<file path="src/rtl/smvm_sched.sv">
// smvm_sched: sparse matrix-vector multiply input scheduler.
// Parses a beat stream (row-count header, column-count header, dense vector,
// then value/column nonzero pairs), writes the dense vector into a vector RAM,
// and packs nonzeros into groups of K for the ALU pipeline.
// Ports:
//   clk, rst                  clock, synchronous active-high reset
//   in_valid/in_ready         input beat handshake
//   val_in, col_in, ipv_in    beat payload (header / element / nonzero fields)
//   vec_we/vec_addr/vec_wdata vector RAM write port (combinational in VEC)
//   grp_valid/grp_ready       group handshake toward the ALU pipeline
//   grp_val/grp_col/grp_ipv   group payload, slot 0 in the MSBs
//   grp_ones                  popcount of grp_ipv
//   done, err                 end-of-matrix pulse, row-count / column error
module smvm_sched #(
  parameter int unsigned K         = 4,
  parameter int unsigned VEC_DEPTH = 128
) (
  input  logic                         clk,
  input  logic                         rst,
  input  logic                         in_valid,
  output logic                         in_ready,
  input  logic [7:0]                   val_in,
  input  logic [2:0]                   col_in,
  input  logic                         ipv_in,
  output logic                         vec_we,
  output logic [$clog2(VEC_DEPTH)-1:0] vec_addr,
  output logic [7:0]                   vec_wdata,
  output logic                         grp_valid,
  input  logic                         grp_ready,
  output logic [8*K-1:0]               grp_val,
  output logic [7*K-1:0]               grp_col,
  output logic [K-1:0]                 grp_ipv,
  output logic [2:0]                   grp_ones,
  output logic                         done,
  output logic                         err
);

  localparam int unsigned AW = $clog2(VEC_DEPTH);
  localparam int unsigned CW = $clog2(K + 1);

  typedef enum logic [2:0] {
    IDLE, HDR_COL, VEC, NZ_VAL, NZ_COL, FLUSH, DONE
  } state_t;

  state_t         r_state, w_next;
  logic [7:0]     r_rows, r_cols, r_idx, r_rowcnt;
  logic [CW-1:0]  r_cnt;
  logic [7:0]     r_sval [K];
  logic [6:0]     r_scol [K];
  logic [K-1:0]   r_sipv;
  logic           r_gv, r_err;
  logic [8*K-1:0] r_gval;
  logic [7*K-1:0] r_gcol;
  logic [K-1:0]   r_gipv;
  logic [2:0]     r_gones;

  logic           w_acc, w_last_vec, w_full, w_flush_load, w_load, w_err_done;
  logic [6:0]     w_col7;
  logic [8*K-1:0] w_gval;
  logic [7*K-1:0] w_gcol;
  logic [K-1:0]   w_gipv;
  logic [2:0]     w_ones;

  assign w_acc        = in_valid && in_ready;
  assign w_col7       = {val_in[3:0], col_in};
  assign w_last_vec   = (r_idx == r_cols - 8'd1);
  assign w_full       = (r_state == NZ_COL) && w_acc && (r_cnt == CW'(K - 1));
  // A flush may replace a group that is being accepted in the same cycle.
  assign w_flush_load = (r_state == FLUSH) && (r_cnt != '0) && (!r_gv || grp_ready);
  assign w_load       = w_full || w_flush_load;
  assign w_err_done   = (r_state == DONE) && (r_rowcnt != r_rows);

  // Group image: the column of the last slot is still on the input bus when
  // the group completes, so it is merged in here rather than from r_scol.
  always_comb begin
    w_gval = '0;
    w_gcol = '0;
    w_gipv = '0;
    w_ones = '0;
    for (int unsigned i = 0; i < K; i++) begin
      w_gval[8*(K-1-i) +: 8] = r_sval[i];
      w_gcol[7*(K-1-i) +: 7] = ((r_state == NZ_COL) && (CW'(i) == r_cnt)) ? w_col7 : r_scol[i];
      w_gipv[K-1-i]          = r_sipv[i];
      w_ones                 = w_ones + 3'(r_sipv[i]);
    end
  end

  always_comb begin
    w_next    = r_state;
    in_ready  = 1'b0;
    vec_we    = 1'b0;
    vec_addr  = r_idx[AW-1:0];
    vec_wdata = val_in;
    done      = 1'b0;
    case (r_state)
      IDLE: begin
        in_ready = 1'b1;
        if (in_valid) w_next = HDR_COL;
      end
      HDR_COL: begin
        in_ready = 1'b1;
        if (in_valid) w_next = VEC;
      end
      VEC: begin
        in_ready = 1'b1;
        vec_we   = in_valid;
        if (in_valid && w_last_vec) w_next = NZ_VAL;
      end
      NZ_VAL: begin
        in_ready = !r_gv;
        if (!in_valid)     w_next = (r_cnt != '0) ? FLUSH : DONE;
        else if (!r_gv)    w_next = NZ_COL;
      end
      NZ_COL: begin
        in_ready = !r_gv;
        if (w_acc) w_next = NZ_VAL;
      end
      FLUSH: begin
        if ((r_cnt == '0) && (!r_gv || grp_ready)) w_next = DONE;
      end
      DONE: begin
        done   = 1'b1;
        w_next = IDLE;
      end
      default: w_next = IDLE;
    endcase
  end

  always_ff @(posedge clk) begin
    if (rst) begin
      r_state  <= IDLE;
      r_rows   <= '0;
      r_cols   <= '0;
      r_idx    <= '0;
      r_rowcnt <= '0;
      r_cnt    <= '0;
      r_sipv   <= '0;
      r_gv     <= 1'b0;
      r_err    <= 1'b0;
      r_gval   <= '0;
      r_gcol   <= '0;
      r_gipv   <= '0;
      r_gones  <= '0;
      for (int unsigned i = 0; i < K; i++) begin
        r_sval[i] <= '0;
        r_scol[i] <= '0;
      end
    end else begin
      r_state <= w_next;
      case (r_state)
        IDLE: if (in_valid) begin
          r_rows   <= val_in;
          r_rowcnt <= '0;
          r_cnt    <= '0;
          r_idx    <= '0;
          r_err    <= 1'b0;
          r_sipv   <= '0;
          for (int unsigned i = 0; i < K; i++) begin
            r_sval[i] <= '0;
            r_scol[i] <= '0;
          end
        end
        HDR_COL: if (in_valid) r_cols <= (val_in == '0) ? 8'(VEC_DEPTH) : val_in;
        VEC: if (in_valid) r_idx <= w_last_vec ? '0 : r_idx + 8'd1;
        NZ_VAL: if (w_acc) begin
          for (int unsigned i = 0; i < K; i++) begin
            if (CW'(i) == r_cnt) begin
              r_sval[i] <= val_in;
              r_sipv[i] <= ipv_in;
            end
          end
          if (ipv_in) r_rowcnt <= r_rowcnt + 8'd1;
        end
        NZ_COL: if (w_acc) begin
          for (int unsigned i = 0; i < K; i++) begin
            if (CW'(i) == r_cnt) r_scol[i] <= w_col7;
          end
          if ({1'b0, w_col7} >= r_cols) r_err <= 1'b1;
          r_cnt <= w_full ? '0 : r_cnt + CW'(1);
        end
        FLUSH: if (w_flush_load) r_cnt <= '0;
        DONE: if (w_err_done) r_err <= 1'b1;
        default: ;
      endcase
      // Loading empties the slots so a later flush pads with zeros for free.
      if (w_load) begin
        r_gv    <= 1'b1;
        r_gval  <= w_gval;
        r_gcol  <= w_gcol;
        r_gipv  <= w_gipv;
        r_gones <= w_ones;
        r_sipv  <= '0;
        for (int unsigned i = 0; i < K; i++) begin
          r_sval[i] <= '0;
          r_scol[i] <= '0;
        end
      end else if (grp_ready) begin
        r_gv <= 1'b0;
      end
    end
  end

  assign grp_valid = r_gv;
  assign grp_val   = r_gval;
  assign grp_col   = r_gcol;
  assign grp_ipv   = r_gipv;
  assign grp_ones  = r_gones;
  assign err       = r_err | w_err_done;

endmodule
</file>
<file path="config.mk">
export PLATFORM = ihp-sg13g2
export DESIGN_NAME = smvm_sched
export DESIGN_NICKNAME = d
export VERILOG_FILES = /design/src/rtl/smvm_sched.sv
export SDC_FILE = /design/constraint.sdc
export NUM_CORES = 1
export LEC_CHECK = 0
export BUFFER_PORTS_ARGS = -buffer_cell sg13g2_buf_4
export CORE_MARGIN = 22
export CORE_UTILIZATION = 30
export CTS_CLUSTER_SIZE = 4
export DETAILED_ROUTE_END_ITERATION = 7
export PLACE_DENSITY = 0.52
export RECOVER_POWER = 25
export SKIP_LAST_GASP = 1
export SLEW_MARGIN = 20
export SYNTH_ARGS = -nofsm -noshare
export SYNTH_HDL_FRONTEND = slang
export SYNTH_SLANG_ARGS = --single-unit
</file>
<file path="constraint.sdc">
create_clock -name clk -period 1.5 [get_ports clk]
set_input_delay 0.15 -clock clk [delete_from_list [all_inputs] [get_ports clk]]
set_output_delay 0.15 -clock clk [all_outputs]
set_load 0.1 [all_outputs]
</file>
<file path="ihp-sg13g2_excerpts/config.mk">
# From ihp-sg13g2/config.mk (excerpt)
# The design's config.mk overrides what is set with ?=.
export DONT_USE_CELLS += \
sg13g2_lgcp_1 \
sg13g2_sighold \
sg13g2_slgcp_1 \
sg13g2_dfrbp_2
export CORE_MARGIN ?= 17.5
export PLACE_DENSITY ?= 0.65
export MIN_ROUTING_LAYER    ?= Metal2
export MAX_ROUTING_LAYER    ?= Metal5
</file>
<file path="ihp-sg13g2_excerpts/tech.lef">
# From ihp-sg13g2/lef/sg13g2_tech.lef (excerpt)
LAYER Metal1
  TYPE ROUTING ;
  DIRECTION HORIZONTAL ;
  PITCH 0.42 ;
  WIDTH 0.16 ;
END Metal1
LAYER Metal2
  TYPE ROUTING ;
  DIRECTION VERTICAL ;
  PITCH 0.48 ;
  WIDTH 0.20 ;
END Metal2
LAYER Metal3
  TYPE ROUTING ;
  DIRECTION HORIZONTAL ;
  PITCH 0.42 ;
  WIDTH 0.20 ;
END Metal3
LAYER Metal4
  TYPE ROUTING ;
  DIRECTION VERTICAL ;
  PITCH 0.48 ;
  WIDTH 0.20 ;
END Metal4
LAYER Metal5
  TYPE ROUTING ;
  DIRECTION HORIZONTAL ;
  PITCH 0.42 ;
  WIDTH 0.20 ;
END Metal5
# From ihp-sg13g2/lef/sg13g2_stdcell.lef (excerpt)
SITE CoreSite
  CLASS CORE ;
  SIZE 0.48 BY 3.78 ;
END CoreSite
</file>
<file path="ihp-sg13g2_excerpts/setRC.tcl">
# From ihp-sg13g2/setRC.tcl (excerpt)
# Resistance in kohm and capacitance in pF, per um of wire. Final timing uses extracted values instead.
set_layer_rc -layer Metal2 -resistance 2.53519E-03 -capacitance 1.69121E-04
set_layer_rc -layer Metal3 -resistance 1.54329E-03 -capacitance 1.82832E-04
set_layer_rc -layer Metal4 -resistance 6.31424E-04 -capacitance 1.66454E-04
set_layer_rc -layer Metal5 -resistance 6.84051E-04 -capacitance 8.57431E-05
set_wire_rc -signal -resistance 2.07259E-03 -capacitance 1.73072E-04
set_wire_rc -clock -resistance 2.48603E-03 -capacitance 1.44812E-04
</file>
<file path="ihp-sg13g2_excerpts/cells.lib">
/* An excerpt, not the whole library; the values are those that the flow read. It holds, for a
   selection of cell families, the type with the most total area after synthesis of run 1. It also
   covers part of the worst setup path after layout of run 1. Delay tables are given for some arcs
   of that path. Further tables are examples, with their first few index points only. Other cells,
   attributes and tables are omitted. */
/* ihp-sg13g2/lib/sg13g2_stdcell_typ_1p20V_25C.lib */
library (sg13g2_stdcell_typ_1p20V_25C) {
  delay_model : table_lookup;
  capacitive_load_unit (1,pf);
  leakage_power_unit : "1pW";
  time_unit : "1ns";
  voltage_unit : "1V";
  input_threshold_pct_fall : 50;
  input_threshold_pct_rise : 50;
  nom_temperature : 25;
  nom_voltage : 1.2;
  output_threshold_pct_fall : 50;
  output_threshold_pct_rise : 50;
  slew_lower_threshold_pct_fall : 20;
  slew_lower_threshold_pct_rise : 20;
  slew_upper_threshold_pct_fall : 80;
  slew_upper_threshold_pct_rise : 80;
  operating_conditions (sg13g2_stdcell_typ_1p20V_25C) {
    process : 1;
    temperature : 25;
    voltage : 1.2;
  }
  power_lut_template (POWER_7x7ds1) {
    variable_1 : input_transition_time;
    variable_2 : total_output_net_capacitance;
  }
  lu_table_template (TIMING_DELAY_7x7ds1) {
    variable_1 : input_net_transition;
    variable_2 : total_output_net_capacitance;
  }
  power_lut_template (passive_POWER_7x1ds1) {
    variable_1 : input_transition_time;
  }
  cell (sg13g2_a21oi_1) {
    area : 9.072;
    cell_leakage_power : 114.477;
    pin (Y) {
      direction : "output";
      function : "!((A1*A2)+B1)";
      max_capacitance : 0.3;
    }
    pin (A1) {
      direction : "input";
      capacitance : 0.00301392;
    }
    pin (A2) {
      direction : "input";
      capacitance : 0.00304949;
    }
    pin (B1) {
      direction : "input";
      capacitance : 0.00287829;
    }
  }
  cell (sg13g2_and2_2) {
    area : 10.8864;
    pin (X) {
      direction : "output";
      function : "(A*B)";
      max_capacitance : 0.6;
      timing () {
        related_pin : "B";
        timing_sense : positive_unate;
        timing_type : combinational;
        cell_rise (TIMING_DELAY_7x7ds1) {
          index_1 ("0.0186, 0.0966, 0.174, 0.3294, 0.6408, 1.263, 2.5074");
          index_2 ("0.001, 0.0468, 0.078, 0.1296, 0.216, 0.36, 0.6");
          values ( \
            "0.0863817, 0.164218, 0.208246, 0.280281, 0.400073, 0.599395, 0.931629", \
            "0.119986, 0.198528, 0.24261, 0.314469, 0.434329, 0.633674, 0.965843", \
            "0.144608, 0.224905, 0.269037, 0.341002, 0.460875, 0.660283, 0.993076", \
            "0.181627, 0.265615, 0.309697, 0.381248, 0.500942, 0.700111, 1.03208", \
            "0.235511, 0.327055, 0.370792, 0.442369, 0.561368, 0.760781, 1.09274", \
            "0.307934, 0.414085, 0.460001, 0.531162, 0.650285, 0.849322, 1.18049", \
            "0.403586, 0.532255, 0.582371, 0.656539, 0.775702, 0.97391, 1.30546" \
          );
        }
      }
    }
    pin (A) {
      direction : "input";
      capacitance : 0.00253864;
    }
    pin (B) {
      direction : "input";
      capacitance : 0.00255322;
    }
  }
  cell (sg13g2_dfrbpq_1) {
    area : 48.9888;
    cell_leakage_power : 510.516;
    pin (Q) {
      direction : "output";
      function : "IQ";
      max_capacitance : 0.3;
    }
    pin (CLK) {
      direction : "input";
      capacitance : 0.00276968;
      internal_power () {
        rise_power (passive_POWER_7x1ds1) {
          index_1 ("0.0186, 0.0966");
          values ( \
            "0.0110468, 0.0106605" \
          );
        }
      }
    }
    pin (D) {
      direction : "input";
      capacitance : 0.00141962;
    }
    pin (RESET_B) {
      direction : "input";
      capacitance : 0.00508666;
    }
    ff (IQ,IQN) {
      clear : "RESET_B'";
      clocked_on : "CLK";
      next_state : "D";
    }
  }
  cell (sg13g2_dfrbpq_2) {
    area : 50.8032;
    pin (Q) {
      direction : "output";
      function : "IQ";
      max_capacitance : 0.6;
      timing () {
        related_pin : "CLK";
        timing_sense : non_unate;
        timing_type : rising_edge;
        cell_rise (TIMING_DELAY_7x7ds1) {
          index_1 ("0.0186, 0.0966, 0.174, 0.3294, 0.6408, 1.263, 2.5074");
          index_2 ("0.001, 0.0468, 0.078, 0.1296, 0.216, 0.36, 0.6");
          values ( \
            "0.167479, 0.239245, 0.282804, 0.354412, 0.474129, 0.673521, 1.006", \
            "0.205028, 0.276785, 0.320311, 0.392013, 0.511729, 0.711206, 1.04357", \
            "0.230715, 0.302456, 0.345941, 0.417511, 0.537241, 0.736556, 1.0695", \
            "0.269105, 0.340814, 0.384362, 0.455974, 0.575667, 0.774967, 1.10725", \
            "0.3243, 0.396061, 0.439583, 0.511148, 0.630938, 0.830225, 1.16242", \
            "0.400433, 0.47233, 0.515871, 0.587529, 0.707205, 0.906748, 1.23883", \
            "0.502744, 0.575123, 0.618683, 0.690349, 0.810033, 1.00941, 1.34157" \
          );
        }
      }
    }
    pin (CLK) {
      direction : "input";
      capacitance : 0.00277906;
    }
    pin (D) {
      direction : "input";
      capacitance : 0.00142328;
    }
    pin (RESET_B) {
      direction : "input";
      capacitance : 0.00513072;
    }
    ff (IQ,IQN) {
      clear : "RESET_B'";
      clocked_on : "CLK";
      next_state : "D";
    }
  }
  cell (sg13g2_nand2_1) {
    area : 7.2576;
    cell_leakage_power : 81.2456;
    pin (Y) {
      direction : "output";
      function : "!(A*B)";
      max_capacitance : 0.3;
      internal_power () {
        related_pin : "B";
        rise_power (POWER_7x7ds1) {
          index_1 ("0.0186, 0.0966, 0.174");
          index_2 ("0.001, 0.0234");
          values ( \
            "0.00191815, 0.00206323", \
            "0.00176814, 0.00192937", \
            "0.00188254, 0.00186873" \
          );
        }
      }
    }
    pin (A) {
      direction : "input";
      capacitance : 0.00288593;
    }
    pin (B) {
      direction : "input";
      capacitance : 0.00297812;
    }
  }
}
</file>
---- Word level (Yosys, flattened, before mapping) ----
Memories as Yosys holds them, arrays and structs flattened. A register that Yosys moved wholly into a read port is not among the register bits.
Cells that the tools add are included.
W data, S select, Z words.
cells by class
  add/sub/neg operators ................... 7
  $mul .................................... 0
  divide/modulo/power cells ............... 0
  magnitude comparators ................... 1
  equal/unequal tests ..................... 28
  shift-type cells ........................ 0
  muxes and demuxes ....................... 105
  bitwise gates (word level) .............. 25
  reduce and logical (&&, ||, !) cells .... 34
operators by type and width
  cell                   number
  $mux W8                18
  $mux W7                13
  $mux W1                53
  $mux W3                11
  $pmux W8 S2            2
  $ne A2 B2 Y1 const B   13
  $or A1 B1 Y1           25
  $reduce_and A4 Y1      6
  $pmux W3 S6            1
  $add A8 B1 Y8 const B  2
  $eq A3 B2 Y1 const B   3
  $eq A3 B3 Y1 const B   3
  $pmux W3 S3            1
  $reduce_bool A3 Y1     3
  $eq A8 B8 Y1           1
  $ge A7 B8 Y1           1
  $logic_and A1 B1 Y1    8
  $logic_not A8 Y1       1
  $mux W4                2
  $ne A8 B8 Y1           1
  $pmux W4 S2            1
  $sub A8 B1 Y8 const B  1
  $eq A2 B3 Y1 const A   2
  $logic_not A3 Y1       2
  20 further kinds       26
storage, ports and cells
  bits in registers ....................... 59
  bits in latches ......................... 0
  bits in writable memories ............... 60
  ROM bits ................................ 0
  input bits .............................. 16
  output and inout port bits .............. 87
  word-level logic and storage cells ...... 218
  memories ................................ 2
memory list
  name    depth  bits a word  read ports  clocked after memory_dff  wr ports  line  text
  r_sval  4      8            4           4                         4         48    logic [7:0] r_sval [K];
  r_scol  4      7            4           4                         4         49    logic [6:0] r_scol [K];

---- Longest topological paths before layout ----
Gate-level depths: netlist of run 1.
  word-level depth ........................ 11
  depth in mapped cells ................... 10
  mapped depth without buffers ............ 7

---- Least setup slack after synthesis of run 1 ----
OpenSTA, ideal clock, no wires.
  path kind ............................... register to register
  start point ............................. register r_gv (netlist: grp_valid)
  end point ............................... memory r_sval[2][0]
  setup time .............................. 0.117 ns
  data arrival time ....................... 1.940 ns
  data required time ...................... 1.383 ns
  setup slack ............................. -0.557 ns
  stages on the path, launching flop included .. 8
  buffers on the path ..................... 1
  clock period less this slack ............ 2.057 ns
  cell sequence ........................... dfrbpq_1 buf_4 a21o_1 a22oi_1 nand3_1 nor3_2 a22oi_1 inv_1
RTL lines
  what                    line  text
  start, declared         51    logic r_gv, r_err;
  start signal, assigned  138   r_gv <= 1'b0;
  start signal, assigned  187   r_gv <= 1'b1;
  start signal, assigned  198   r_gv <= 1'b0;
  end, declared           48

---- Final worst setup path of run 1 ----
  start point ............................. register r_state[2]
  end point ............................... output port err
on the way
  word-level cells in the longest chain between the ends .. 3
RTL lines
  what                    line  text
  start, declared         45    state_t r_state, w_next;
  start signal, assigned  149   r_state <= w_next;
  $eq A3 B3 Y1            71    assign w_err_done = (r_state == DONE) && (r_rowcnt != r_rows);
  $logic_and A1 B1 Y1     71
  $or A1 B1 Y1            208   assign err = r_err | w_err_done;
  end, declared           35    output logic err
Every way passes these cells.

---- Cells and area after synthesis of run 1, for the excerpt's cell types ----
cells by type
  cell              number  area (um^2)
  dfrbpq_1          165     8083.2
  nand2_1           190     1378.9
  a21oi_1           100     907.2
  other types (32)  439     4170.6
  total             894     14539.9

---- Cell delays on the worst setup path of the routed design of run 1 ----
With extracted wires. A load is pins plus wire; the timer also models wire resistance, so a delay can differ from the table's value at that load.
launch
  path kind ............................... register to output
  launch clock arrival .................... 0.3696 ns
arc by arc
  cell      timing arc  edges         wire delay to the input (ns)  input slew (ns)  fanout  load (pF)  cell delay (ns)  arrival at the output (ns)
  dfrbpq_2  CLK -> Q    rise -> rise  0.0000                        0.0269           7       0.0264     0.2111           0.5807
  inv_1     A -> Y      rise -> fall  0.0003                        0.0649           2       0.0097     0.0578           0.6388
  buf_2     A -> X      fall -> fall  0.0000                        0.0434           3       0.0215     0.1002           0.7390
  nor2_2    A -> Y      fall -> rise  0.0003                        0.0451           2       0.0111     0.0786           0.8180
  and2_2    B -> X      rise -> rise  0.0001                        0.0703           2       0.0084     0.1213           0.9393
  o21ai_1   B1 -> Y     rise -> fall  0.0001                        0.0368           1       0.0082     0.0671           1.0065
  nand2b_1  B -> Y      fall -> rise  0.0001                        0.0669           1       0.0071     0.0626           1.0692
  buf_4     A -> X      rise -> rise  0.0001                        0.0501           2       0.0363     0.1160           1.1853
  buf_16    A -> X      rise -> rise  0.0016                        0.0519           1       0.1035     0.0914           1.2783
end of the path
  data arrival time ....................... 1.2806 ns
  data required time ...................... 1.3500 ns
  setup slack ............................. 0.0694 ns

==> results of run 1 <==
[worst paths after layout]
| check | end | slack (ps) |
|---|---|---|
| min | r_cols[3] | 6 |
| max reg2reg | grp_col[11] | 90 |
| max | err | 70 |
| min reg2reg | register | 280 |
[critical path, stage by stage (launching register included)]
cell and delay [ps]:
dfrbpq_2 210, inv_1 60, buf_2 100, nor2_2 80, and2_2 120, o21ai_1 70, nand2b_1 60, buf_4 120
buf_16 90
[sequential cells by signal, summed over array words and instances, names as in the netlist, 4 cells and up, named ones only]
register	cells
grp_col	21
grp_ipv	4
grp_val	32
r_cols	8
r_idx	8
r_rowcnt	8
r_rows	8
r_scol	21
r_sipv	4
r_sval	32
[timing repair]
action,CTS,global route
setup endpoints to repair,2,55
setup buffers,2,7
pin swaps,2,5
gates cloned,0,0
resized for setup,9,9
hold endpoints to repair,15,0
hold buffers,8,0
[stage by stage]
| step | power, mW | utilization | hold slack [ps] | cell area, um2 | setup TNS, ps |
|---|---|---|---|---|---|
| floorplan | 6.61 | - | 246 | 15700 | -6110 |
| global placement | 6.79 | 0.356 | 277 | 17200 | 0 |
| detailed placement | 6.79 | 0.356 | 276 | 17200 | 0 |
| CTS | 11.5 | 0.392 | 4.42 | 18900 | 0 |
| global route | 11.8 | 0.385 | 11.9 | 18600 | -75.1 |
| finish | 11.4 | 0.385 | 6.20 | 18600 | 0 |
[per-layer routing]
metal | vias up | GRT usage | part of all wire
Metal1 | 3636 | - | -
Metal2 | 2921 | 0.150 | 0.54
Metal3 | 59 | 0.101 | 0.46
Metal4 | 0 | 0 | 0.0089
Metal5 | - | 0 | 0
[kinds of logic (layout without fill, tap and decap cells)]
family | count (synthesis) | count (layout) | share of synthesized area
other cells | 1 | 165 | 0.000499
xor+xnor | 29 | 29 | 0.0290
flops | 165 | 165 | 0.556
compound gates | 196 | 196 | 0.125
mux | 2 | 2 | 0.00250
buf+inv | 124 | 314 | 0.0708
simple gates | 377 | 377 | 0.216
[cells in the final DEF, fill, tap and decap left out, types with 2 or more instances in the layout]
master | Yosys | layout
nor3_2 | 5 | 5
xnor2_1 | 19 | 19
nand2_2 | 6 | 6
a21oi_1 | 100 | 99
mux2_1 | 2 | 2
nand2b_1 | 18 | 18
inv_1 | 41 | 46
nor2b_1 | 9 | 9
xor2_1 | 10 | 10
or2_1 | 7 | 7
o21ai_1 | 75 | 75
buf_8 | 6 | 35
tiehi | 1 | 165
a22oi_1 | 18 | 18
buf_1 | 43 | 147
nand4_1 | 7 | 7
nand3_1 | 50 | 50
or3_1 | 2 | 2
nor2_1 | 37 | 35
dlygate4sd3_1 | 0 | 8
nor4_1 | 4 | 4
and2_1 | 18 | 17
nand2_1 | 190 | 190
dfrbpq_1 | 165 | 158
nor3_1 | 13 | 13
nor4_2 | 2 | 2
buf_4 | 8 | 41
buf_16 | 0 | 17
buf_2 | 26 | 20
dfrbpq_2 | 0 | 7
and3_1 | 3 | 3
nand3b_1 | 2 | 2
nor2_2 | 1 | 3
[power by group]
part / internal, mW / total (mW) / switching [mW]
clock network: 3.17 / 4.64 / 1.46
logic: 0.244 / 0.703 / 0.460
registers: 6.04 / 6.08 / 0.0344
total: 9.46 / 11.4 / 1.96
[layout make-up]
| class | instances | area share |
|---|---|---|
| flip-flops and latches | 165 | 0.436 |
| multi-input cells | 604 | 0.293 |
| repair buffers | 219 | 0.111 |
| clock buffers | 49 | 0.0811 |
| tie cells | 165 | 0.0645 |
| inverters | 41 | 0.0120 |
| clock inverters | 5 | 0.00147 |
==> out/results.tsv, run 1 <==
metric	value	unit
max-slew violations	0	
GRT overflow	0	
crit-path max FO	7	
Hold Fails Final Rpt	0	
routability cong.	0.504	
Max rail drop VDD	14.1	mV
most area-consuming cells after synthesis	dfrbpq_1 (56%), nand2_1 (9.5%), a21oi_1 (6.2%)	
layout cell share with drive strength beyond 1	0.112	
Metal2 Wirelength	17.1	mm
Worst Skew	7.39	ps
Pwr Density	615	nW/um2
leakage power	1930	nW
CTS Buf Count	49	
Rows	58	
clock-pin slew on the worst setup and hold paths	30	ps
startpoint types	register	
core footprint	48200	um2
critical path class	register to output pin	
Reg area	8100	um2
Setup crit end kind	output pin	
post-synthesis average cell area	16.3	um2
Gate Count Post-Synth	894	
IO Port Bufs	102	
# DRC	0	
first-pass GRT wire length	49.0	mm
dpl ws	70.1	ps
YS warnings	1	
Die Wd	264	um
CTS root buf	buf_8	
final cell count without fillers	1248	
CP Data Arrival Time	1280	ps
final wirelength	32.0	mm
Main synth FF type	dfrbpq_1	
Hold Path Depth	3	
pin count of the biggest net entering global routing	17	
dpl hpwl	25.1	mm
crit path time final	1430	ps
mapped cell area	14500	um2
routed via count	6616	
area of the multi-input gates	5440	um2
slew of the pin with the lowest slew margin	441	ps
CTS tree	done	
Clock Sinks	165	
type of the worst min-delay path	input pin to register	
starting density of the core	0.302	
cell taking the most area after synthesis	dfrbpq_1	
die area	69800	um2
Critical Path RT	1350	ps
number of I/O pins	103	
vias in the first global route	7049	
CP startpoint	r_state[2]	
final worst slack	69.4	ps
status	complete, but fails checks	
fin nets	1261	
Metal3 wire length	14.6	mm
Commonest cells post-synth	nand2_1 (190), dfrbpq_1 (165), a21oi_1 (100)	
Seq/Total Area, Yosys	0.556	
Tap Cells	0	
worst flop-to-flop path startpoint	r_state[0]	
GRT Total Usage	0.0616	
most common cell in the netlist	nand2_1	
drt via density	5.30	
highest clock rate	0.699	GHz
Antenna Nets Post-Route	0	
failing checks	fanout limit	
Rel. slew slack	0.824	
DRT Pass-1 Iters	4	
final worst path period share	0.954	
n_diodes	0	
R2R cell count	8	
DR WL Metal4	286	um
die height	264	um
start point of the worst hold path	val_in[3]	
Filler cells	3108	
Placed Cells incl. Taps	1177	
routed wire length per instance	25.7	um
Worst-Skew Late Latency	370	ps
count of final setup violators	0	
Clock Path Buffers	3	
synthesis-to-layout area growth	27.6	%
pins over their fanout limit	1	
max cap viols	0	
Yosys top cell area share	0.556	
CTS H-tree depth	5	
initial antenna violation count	0	
#FFs+latches synth	165	
RSZ-0062 raised after global routing	yes	
DRT iter0 DRCs	245	
Yosys cell types	35	
(Power assumes the default switching activity.)
==> run 2, diff against run 1 <==
--- a/config.mk
+++ b/config.mk
@@ -10,8 +10,10 @@
 export CORE_UTILIZATION = 30
 export CTS_CLUSTER_SIZE = 4
 export DETAILED_ROUTE_END_ITERATION = 7
+export HOLD_SLACK_MARGIN = 0.1
 export PLACE_DENSITY = 0.52
 export RECOVER_POWER = 25
+export SKIP_CTS_REPAIR_TIMING = 1
 export SKIP_LAST_GASP = 1
 export SLEW_MARGIN = 20
 export SYNTH_ARGS = -nofsm -noshare
==> out/results.tsv, run 2 (synthesis gave the netlist of run 1 again) <==
metric	value	unit	change
slowest cell delay on critical path	230	ps	+20 ps
Filler cells	3101		-0.23%
DRT Pass-1 Iters	4		unchanged
clock-pin slew on the worst setup and hold paths	30	ps	about the same
final cell count without fillers	1245		-0.24%
max cap viols	0		unchanged
crit path time final	1450	ps	+16.0 ps
initial antenna violation count	0		unchanged
final worst slack	53.4	ps	-16.0 ps
type of the worst min-delay path	input pin to register		
Rows	58		unchanged
Worst-Skew Late Latency	370	ps	about the same
Worst Skew	7.39	ps	+0.00258 ps
critical path class	register to output pin		
core footprint	48200	um2	unchanged
Tap Cells	0		unchanged
count of final setup violators	0		unchanged
Logic pwr share	0.061		about the same
crit-path max FO	7		unchanged
leakage power	1940	nW	+0.16%
CP Data Arrival Time	1300	ps	+20 ps
status	complete, but fails checks		
Setup crit end kind	output pin		
routed wire length per instance	25.6	um	-0.14%
max-slew violations	0		unchanged
IO Port Bufs	102		unchanged
Clock Path Buffers	3		unchanged
number of I/O pins	103		unchanged
Sequential Power Share	0.533		about the same
most common cell after layout, fill and taps aside	nand2_1		
synthesis-to-layout area growth	27.4	%	
Cell Int Power	9.45	mW	-0.10%
CP delay by family, top	buffers and inverters		
DRT iter0 DRCs	224		-8.6%
GRT Total Usage	0.0614		-0.000262
Antenna Nets Post-Route	0		unchanged
dpl ws	70.1	ps	unchanged
first-pass GRT wire length	48.7	mm	-0.51%
vias in the first global route	7004		-0.64%
RSZ-0062 raised after global routing	yes		
Design Power	11.4	mW	-0.12%
Placed Cells incl. Taps	1177		unchanged
post-route design area	18500	um2	-0.15%
die area	69800	um2	unchanged
crit path max-delay cell type	dfrbpq_1		
Clock Sinks	165		unchanged
Hold Fails Final Rpt	0		unchanged
slew of the pin with the lowest slew margin	438	ps	-2.88 ps
hold slack final	137	ps	+130 ps
fin nets	1258		-0.24%
starting density of the core	0.302		unchanged
Pwr Density	616	nW/um2	about the same
Cell Area, Placed	17200	um2	unchanged
# DRC	0		unchanged
startpoint types	register		
final wirelength	31.9	mm	-0.38%
n_diodes	0		unchanged
final worst path period share	0.964		+0.0107
Rel. slew slack	0.825		+0.00115
commonest non-fill, non-tap cells in the layout	nand2_1 (190), tiehi (165), dfrbpq_1 (163)		
routability cong.	0.504		unchanged
layout cell share with drive strength beyond 1	0.109		-0.00294
pin count of the biggest net entering global routing	17		unchanged
clock share of power	0.407		about the same
CTS Buf Count	49		unchanged
pins over their fanout limit	1		unchanged
dpl hpwl	25.1	mm	unchanged
sw frac	0.171		about the same
Buf+Inv Stages, Crit Path	3		-1
Die Wd	264	um	unchanged
Critical Path RT	1350	ps	about the same
Max rail drop VDD	14.1	mV	+0.23%
net switching power	1.95	mW	-0.19%
drt via density	5.31		+0.24%
failing checks	fanout limit		
highest clock rate	0.691	GHz	-1.1%
CTS H-tree depth	5		unchanged
CTS tree	done		
die height	264	um	unchanged
CTS root buf	buf_8		
crit path cell chain	buf_2 -> buf_1 -> and2_2 -> o21ai_1 -> nand2b_2 -> buf_8		
GRT overflow	0		unchanged
routed via count	6616		unchanged
run 2: changes by cell type in the layout (fill, tap and decap cells not counted), sizes merged:
cell and change:
buf -6, dlygate4sd3 +3
run 2: worst paths after layout:
kind / startpoint / end / slack, ps / cells past startpoint
min reg2reg: register / register / 280 / 2
min: val_in[1] / r_scol[0][4] / 140 / 3
max: r_state[1] / err / 50 / 6
max reg2reg: r_state[0] / grp_val[6] / 80 / 8
run 2: layout make-up:
type	count	area [um2]	area share
Tie cell	165	1200	0.0646
Clock buffer	49	1500	0.0812
Multi-Input combinational cell	604	5450	0.294
Inverter	41	223	0.0120
Sequential cell	165	8090	0.437
Timing Repair Buffer	216	2040	0.110
Clock inverter	5	27.2	0.00147
run 2: through the flow:
stage	utilization	setup TNS, ps
4_1_cts	0.388	-165
5_1_grt	0.384	-167
3_3_place_gp	0.356	0
2_1_floorplan	-	-6110
3_5_place_dp	0.356	0
6_report	0.384	0
run 2: metal layers:
layer   vias to the layer above  share of wire  routed length (um)  GRT usage
Metal2                     2912           0.53               16800      0.149
Metal1                     3634              -                   -          -
Metal4                        0          0.016                 526          0
Metal3                       70           0.46               14600      0.101
Metal5                        -              0                   0          0
run 2: worst reg2reg max path, stage delays in order (launching register included):
cell	delay (ps)
dfrbpq_1	200
buf_2	150
nand2_1	100
nor4_2	180
a21o_2	180
buf_2	140
buf_1	160
nand2_1	100
a21oi_1	80
run 2: power groups by stage:
| stage | sequential, mW | combinational [mW] | clock, mW |
|---|---|---|---|
| after global routing | 6.08 | 0.772 | 4.92 |
| after global placement | 6.12 | 0.664 | 0 |
| after floorplan | 6.11 | 0.500 | 0 |
| after detailed placement | 6.12 | 0.664 | 0 |
| final | 6.07 | 0.693 | 4.64 |
| after CTS | 6.07 | 0.668 | 4.71 |
==> run 3, diff against run 2 <==
--- a/config.mk
+++ b/config.mk
@@ -8,11 +8,10 @@
 export BUFFER_PORTS_ARGS = -buffer_cell sg13g2_buf_4
 export CORE_MARGIN = 22
 export CORE_UTILIZATION = 30
-export CTS_CLUSTER_SIZE = 4
+export CTS_CLUSTER_SIZE = 8
 export DETAILED_ROUTE_END_ITERATION = 7
 export HOLD_SLACK_MARGIN = 0.1
-export PLACE_DENSITY = 0.52
-export RECOVER_POWER = 25
+export PLACE_DENSITY = 0.59
 export SKIP_CTS_REPAIR_TIMING = 1
 export SKIP_LAST_GASP = 1
 export SLEW_MARGIN = 20
==> out/results.tsv, run 3 (synthesis gave the netlist of run 1 again) <==
metric	value	unit	change
IO Port Bufs	102		unchanged
clock share of power	0.405		-0.002
slew of the pin with the lowest slew margin	308	ps	-130 ps
Antenna Nets Post-Route	0		unchanged
Max rail drop VDD	18.0	mV	+27%
failing checks	fanout limit, setup timing		
Rows	58		unchanged
count of final setup violators	1		+1
DRT Pass-1 Iters	4		unchanged
Hold Fails Final Rpt	0		unchanged
DR WL Metal4	302	um	-43%
most common cell after layout, fill and taps aside	nand2_1		
CP startpoint	r_state[0]		
area of the multi-input gates	5450	um2	about the same
max-slew violations	0		unchanged
FF-to-FF setup slack	-10	ps	-90 ps
CTS H-tree depth	5		unchanged
leakage power	1910	nW	-1.4%
sw frac	0.172		about the same
layout cell share with drive strength beyond 1	0.165		+0.0562
critical path class	register to register		
Clock Sinks	165		unchanged
final wirelength	32.4	mm	+1.6%
Critical Path RT	1730	ps	+380 ps
first-pass GRT wire length	49.4	mm	+1.4%
net switching power	1.96	mW	+0.35%
Placed Cells incl. Taps	1178		+0.085%
clock-pin slew on the worst setup and hold paths	30	ps	about the same
CP Data Arrival Time	1740	ps	+440 ps
number of I/O pins	103		unchanged
hold slack final	154	ps	+17.8 ps
Setup crit end kind	register		
Pwr Density	597	nW/um2	-3.0%
initial antenna violation count	0		unchanged
Cell Int Power	9.47	mW	+0.25%
# DRC	0		unchanged
crit-path max FO	7		unchanged
R2R cell count	13		+5
core footprint	48200	um2	unchanged
Reg area	8100	um2	+0.18%
final worst path period share	1.01		+0.0433
highest clock rate	0.662	GHz	-4.3%
Worst Skew	32.1	ps	+24.7 ps
n_diodes	0		unchanged
synthesis-to-layout area growth	31.6	%	
Cell Area, Placed	17200	um2	+0.44%
Filler cells	3081		-0.64%
Sequential Power Share	0.532		about the same
die height	264	um	unchanged
CTS Buf Count	49		unchanged
Critical Path Sink	r_err		
Clock Path Buffers	3		unchanged
Tap Cells	0		unchanged
Metal2 Wirelength	17.4	mm	+3.7%
Rel. slew slack	0.877		+0.0519
CTS root buf	buf_8		
routability cong.	0.507		+0.64%
Worst-Skew Late Latency	390	ps	+20 ps
final worst slack	-11.6	ps	-65.0 ps
Design Power	11.4	mW	+0.26%
Top Layer Used	Metal4		
dpl hpwl	25.3	mm	+1.1%
worst flop-to-flop path startpoint	r_state[0]		
GRT Total Usage	0.0622		+0.000814
crit path time final	1510	ps	+65.0 ps
FF-to-FF End	r_err		
DRT iter0 DRCs	239		+6.7%
commonest non-fill, non-tap cells in the layout	nand2_1 (190), tiehi (165), dfrbpq_1 (155)		
Logic pwr share	0.063		+0.002
max cap viols	0		unchanged
GRT overflow	0		unchanged
final cell count without fillers	1257		+0.96%
CTS tree	done		
dpl ws	79.6	ps	+9.53 ps
routed via count	6685		+1.0%
pin count of the biggest net entering global routing	17		unchanged
routed wire length per instance	25.8	um	+0.67%
vias in the first global route	7101		+1.4%
Die Wd	264	um	unchanged
type of the worst min-delay path	input pin to register		
startpoint types	register		
drt via density	5.32		about the same
status	complete, but fails checks		
die area	69800	um2	unchanged
fin nets	1270		+0.95%
Metal3 wire length	14.7	mm	+0.83%
pins over their fanout limit	1		unchanged
post-route design area	19100	um2	+3.3%
starting density of the core	0.302		unchanged
RSZ-0062 raised after global routing	yes		
## run 3: worst max-delay path: stages (launching register included)
cell and delay (ps):
dfrbpq_1 220, buf_1 130, nor2_1 120, and2_2 160, o21ai_1 90, nand2b_2 80
buf_1 90, buf_1 70, buf_1 70, buf_1 80, buf_1 70, buf_1 70
nor2b_2 30, nor3_2 80
## run 3: power by group through the flow
stage               clock network (mW)  registers [mW]  logic (mW)
floorplan                            0            6.11       0.500
global placement                     0            6.13       0.653
detailed placement                   0            6.13       0.658
CTS                               4.69            6.08       0.661
global route                      4.92            6.09       0.795
finish                            4.63            6.09       0.715
## run 3: metal layers
| layer | global-route usage | vias up |
|---|---|---|
| Metal1 | - | 3644 |
| Metal4 | 0.000125 | 0 |
| Metal3 | 0.103 | 69 |
| Metal2 | 0.151 | 2972 |
| Metal5 | 0 | - |
## run 3: worst min path at each step
stage,startpoint,endpoint,slack [ps],depth (start not counted)
after detailed placement,register,register,280,2
after global placement,register,register,270,2
after floorplan,col_in[0],r_scol[2][0],250,2
final,ipv_in,r_rowcnt[0],150,4
after global routing,val_in[2],r_rows[2],120,4
after CTS,col_in[0],r_scol[2][0],-100,3
## run 3: stage by stage
stage          TNS (ps)   util
6_report          -11.6  0.397
2_1_floorplan     -6110      -
5_1_grt            -294  0.397
4_1_cts           -65.5  0.390
3_5_place_dp          0  0.358
3_3_place_gp          0  0.358
## run 3: final cells by class
type	count	area share
flip-flops and latches	165	0.423
multi-input cells	604	0.284
repair buffers	228	0.138
clock buffers	49	0.0786
tie cells	165	0.0626
inverters	41	0.0118
clock inverters	5	0.00142
